==> config.mk <==
export PLATFORM = asap7
export DESIGN_NAME = up_down_counter
export DESIGN_NICKNAME = d
export VERILOG_FILES = /design/src/rtl/up_down_counter.sv
export SDC_FILE = /design/constraint.sdc
export NUM_CORES = 1
export LEC_CHECK = 0
export BUFFER_PORTS_ARGS = -buffer_cell BUFx4_ASAP7_75t_R
export CAP_MARGIN = 10
export CORE_AREA = 1.2 1.2 5.3 5.5
export CORNER = TC
export DETAILED_ROUTE_END_ITERATION = 8
export DIE_AREA = 0 0 6.5 6.7
export PLACE_DENSITY_LB_ADDON = 0.08
export SYNTH_ARGS = -nofsm -noshare
export SYNTH_HDL_FRONTEND = slang
export SYNTH_SLANG_ARGS = --single-unit
==> constraint.sdc <==
# times in ps, capacitances in fF
create_clock -name clk -period 170 [get_ports clk]
set_input_delay 17 -clock clk [delete_from_list [all_inputs] [get_ports clk]]
set_output_delay 17 -clock clk [all_outputs]
set_load 10 [all_outputs]
==> src/rtl/up_down_counter.sv <==
// -----------------------------------------------------------------------------
// up_down_counter
//
// Purpose:
//   WIDTH-bit unsigned up/down counter with a count enable.
//   The output comes straight from the count register.
//   The default build wraps at both ends of the range.
//
// Configuration macro:
//   UP_DOWN_COUNTER_SATURATE_EN
//     Undefined (default): counting wraps (max -> 0 going up, 0 -> max going down).
//     Defined: counting saturates (holds at max going up, holds at 0 going down).
//     The macro changes only the next-count arithmetic. The interface, reset
//     behaviour and one-cycle latency are the same in both builds.
//
// Parameters:
//   WIDTH    counter / output width in bits (>= 1)
//
// Ports:
//   clk      single clock; all state changes on its rising edge
//   reset    synchronous active-high reset; out -> 0, overrides counting
//   on       count enable: 1 = count, 0 = hold
//   up_down  direction: 1 = up, 0 = down (ignored while on = 0)
//   out      current count, registered
// -----------------------------------------------------------------------------
module up_down_counter #(
   parameter int WIDTH = 4
) (
   input  logic             clk,
   input  logic             reset,
   input  logic             on,
   input  logic             up_down,
   output logic [WIDTH-1:0] out
);

   localparam logic [WIDTH-1:0] COUNT_ZERO = {WIDTH{1'b0}};
   localparam logic [WIDTH-1:0] COUNT_MAX  = {WIDTH{1'b1}};
   localparam logic [WIDTH-1:0] COUNT_ONE  = WIDTH'(1'b1);

   logic [WIDTH-1:0] count_r;
   logic [WIDTH-1:0] next_count_s;

   // Next value for one enabled or held cycle, excluding reset.
   // Arithmetic is unsigned and truncated to WIDTH bits.
   function automatic logic [WIDTH-1:0] count_step(
      input logic [WIDTH-1:0] cur,
      input logic             en,
      input logic             up
   );
      logic [WIDTH-1:0] nxt;
      case ({en, up})
         2'b11: begin
`ifdef UP_DOWN_COUNTER_SATURATE_EN
            if (cur == COUNT_MAX) begin
               nxt = COUNT_MAX;
            end else begin
               nxt = cur + COUNT_ONE;
            end
`else
            nxt = cur + COUNT_ONE;  // max + 1 truncates to 0
`endif
         end
         2'b10: begin
`ifdef UP_DOWN_COUNTER_SATURATE_EN
            if (cur == COUNT_ZERO) begin
               nxt = COUNT_ZERO;
            end else begin
               nxt = cur - COUNT_ONE;
            end
`else
            nxt = cur - COUNT_ONE;  // 0 - 1 truncates to max
`endif
         end
         default: begin
            nxt = cur;              // on = 0: hold regardless of direction
         end
      endcase
      return nxt;
   endfunction

   // Combinational next-count selection from the current register value.
   always_comb begin
      next_count_s = count_step(count_r, on, up_down);
   end

   // Count register. The synchronous reset has priority over counting and holding.
   always_ff @(posedge clk) begin
      if (reset) begin
         count_r <= COUNT_ZERO;
      end else begin
         count_r <= next_count_s;
      end
   end

   assign out = count_r;

endmodule

==> impl_results.md <==
* First-pass GRT wire length at 131 µm
* Area of the mapped netlist at 3.51 µm²
* Number of global-route vias before repair at around 320
* Hold buffer count at cts at 0
* Period utilisation layout at 113%
* WHS Endpoint: out[2]
* Placeable core region at roughly 16 µm²
* Max-cap violations at 0
* Global routing usage summed across all routing layers at 2.53%
* Gate Count Post-Synth at 28
* H-tree level count at 1
* Count of buffers from port buffering at 7
* Final Wtd Congestion at about 0.46
* Worst clock skew on the final layout at 1.22 ps
* Routed length per instance at ~0.91 µm
* Fraction of the yosys area taken by sequential cells at between 30% and 40%
* Worst slack on hold paths at around 21 ps
* Worst-path maximum fanout at 2
* Number of nets with antenna violations after routing at 0
* Count of final hold-check violations at 0
* Async set-or-reset flop fraction in the synthesized netlist at 0%
* Initial core utilization at between 20% and 30%
* Result of the run: finished with violations
* Worst-case reg-to-reg path depth at 5
* Final HPWL DP at 58.7 µm
* Root buffer selected by CTS: BUFx2
* Mapped Nets at 33
* Power per unit of standard cell area at approximately 18,000 nW/µm²
* Critical setup path kind: flip-flop to flip-flop
* Primary FF master, synth: DFFHQNx1
* M4 wirelength from detailed routing at roughly 3 µm
* Hold path start: reset
* Top cell type's share of synthesized area at 33.2%
* Final min period at ~190 ps
* F_max at about 5.2 GHz
* Routed vias at 289
* CTS tree: built
* Clock transition at the registers of the reported paths at slightly above 9 ps
* Number of cells in the finished layout apart from fillers at 76
* List of most frequent post-synthesis cells: 4 x DFFHQNx1, 3 x AND2x2, 3 x INVx1, 2 x AND4x1, 2 x OA211x2
* Die height at ~6.7 µm
* Pre-CTS setup slack at -29.5 ps
* Slew at the pin closest to its max-slew limit at 47.9 ps
* Headroom to the max-slew limit at a little under nine tenths
* Category of the worst setup path launch point: flip-flop
* Die area at 43.6 µm²
* Peak supply drop at roughly 2.6 mV
* Fraction of final layout cells sized beyond drive strength 1 at between 60% and 70%
* M2 wire length at ~27 µm
* Total Nets Final at 53
* Critical path data required time at 192 ps
* P&R area growth vs syn at 74.7%
* Post-synthesis cell type count at 19
* # DRC at 0
* Count of placed standard cells including taps at 71
* Maximum buffer depth of the clock tree at 2
* Beginning of the worst register-to-register path: out[0]
* Max FFs per register at 4
* Leakage power at about 5.6 nW
* Number of violations reported at the end of detailed-routing iteration 0 at 4
* Die boundary width at roughly 6.5 µm
* Final setup TNS at -53.4 ps
* Slew Limit Fails at 0
* Synthesis Warnings at 1
* Most area-hungry cell type in the Yosys netlist: DFFHQNx1
* Endpoint type of the worst setup path: flip-flop
* RSZ-0062 raised after global routing: true
* CTS Buf Count at 3
* FILL cells at slightly below 100
* Reg2Reg Setup Slack at -22 ps
* FF-to-FF End: out[2]
* FF+latch count, synth at 4
* Leading cell type by number of instances after synthesis: DFFHQNx1
* Ports at 8
* Hold path depth at 3
* Number of sinks handled by clock tree synthesis at 4
* Violations in the final reports: setup timing
* Type of the most critical hold path: primary input to flip-flop
* Data arrival time of the critical path at roughly 210 ps
* Pin count of the biggest net entering global routing at 8
* Sum of M3 wire segment lengths after detailed routing at around 32 µm
* Endpoints failing setup at 3
* Total number of placement rows at 15
* Number of antenna diodes at 0
* Post-Route WL at 69 µm
* Remaining global-route overflow at 0
* Top post-synthesis cells by area: DFFHQNx1 33%, AND2x2 7.5%, OA211x2 6.6%
* Via density per instance at ~3.8
* Least setup slack across all paths after layout at -22.3 ps
* Later-pin clock latency in the skew report at roughly 34 ps
* Mean instance size in the synthesized netlist at 0.126 µm²
* Iteration count of the initial detailed-routing pass at 2
layer usage:
| layer | GRT usage (%) | vias up | share of wire (%) |
|---|---|---|---|
| M1 | - | 124 | - |
| M7 | 0 | - | 0 |
| M4 | 1.36 | 8 | 4.3 |
| M5 | 1.95 | 0 | 8.7 |
| M6 | 0 | 0 | 0 |
| M2 | 4.61 | 146 | 39 |
| M3 | 4.65 | 11 | 46 |
logic make-up (layout without fill, tap and decap cells):
family,Yosys count,in the layout,share of synthesized area [%]
adders and majority gates,1,1,5.81
DFF,4,4,33.2
and+or+nand+nor,8,8,20.7
AOI/OAI and AO/OA,6,6,19.1
buffers and inverters,7,25,12.0
xor gates and xnor gates,2,2,9.13
cell usage in the layout (no fill, tap or decap):
cell / n
NOR2x1: 1
AOI21x1: 1
DFFHQNx1: 4
INVx3: 2
BUFx2: 3
XOR2x2: 1
INVx4: 1
BUFx6f: 2
BUFx4: 5
BUFx3: 9
INVx1: 3
AND2x2: 3
AND4x1: 2
OAI21x1: 1
AND3x1: 1
FAx1: 1
XNOR2x2: 1
NAND2x1: 1
AO21x2: 1
OA211x2: 2
OA21x2: 1
worst max path at each step:
| stage | startpoint | to | cells past startpoint |
|---|---|---|---|
| finish | out[0] | out[2] | 5 |
| global route | out[0] | out[2] | 5 |
| CTS | out[0] | out[2] | 5 |
| detailed placement | out[1] | out[2] | 5 |
| global placement | out[1] | out[2] | 5 |
| floorplan | out[0] | out[2] | 5 |
stage by stage:
step | util, % | total power, mW | instance area [µm²]
floorplan | - | 0.0645 | 3.53
global placement | 34.5 | 0.0781 | 5.66
detailed placement | 34.5 | 0.0779 | 5.66
CTS | 37.4 | 0.109 | 6.14
global route | 37.4 | 0.113 | 6.14
finish | 37.4 | 0.109 | 6.14
cell type report:
cell class	count	area (µm²)	share of cell area (%)
Timing Repair Buffer	16	1.59	25.9
Clock buffer	3	0.219	3.56
Inverter	6	0.365	5.94
Tap cell	30	0.875	14.3
Multi-Input combinational cell	17	1.92	31.4
Sequential cell	4	1.17	19.0
report_power, final:
group,switching [mW],internal [mW]
Sequential,0.00300,0.0323
Clock,0.0105,0.0177
Combinational,0.0230,0.0227
Total,0.0365,0.0727
worst max-delay path, stage by stage, from the launching register on:
cell and delay, ps:
DFFHQNx1 58, INVx3 15, FAx1 20, XOR2x2 40, AND3x1 25, OA21x2 21
what timing repair did:
action	in CTS	in global routing
setup buffers	2	0
pin swaps	1	1
hold endpoints to repair	0	0
endpoints found under the setup margin	3	5
gates resized for setup	4	0
No activity file was read; power rests on OpenSTA's default activity.
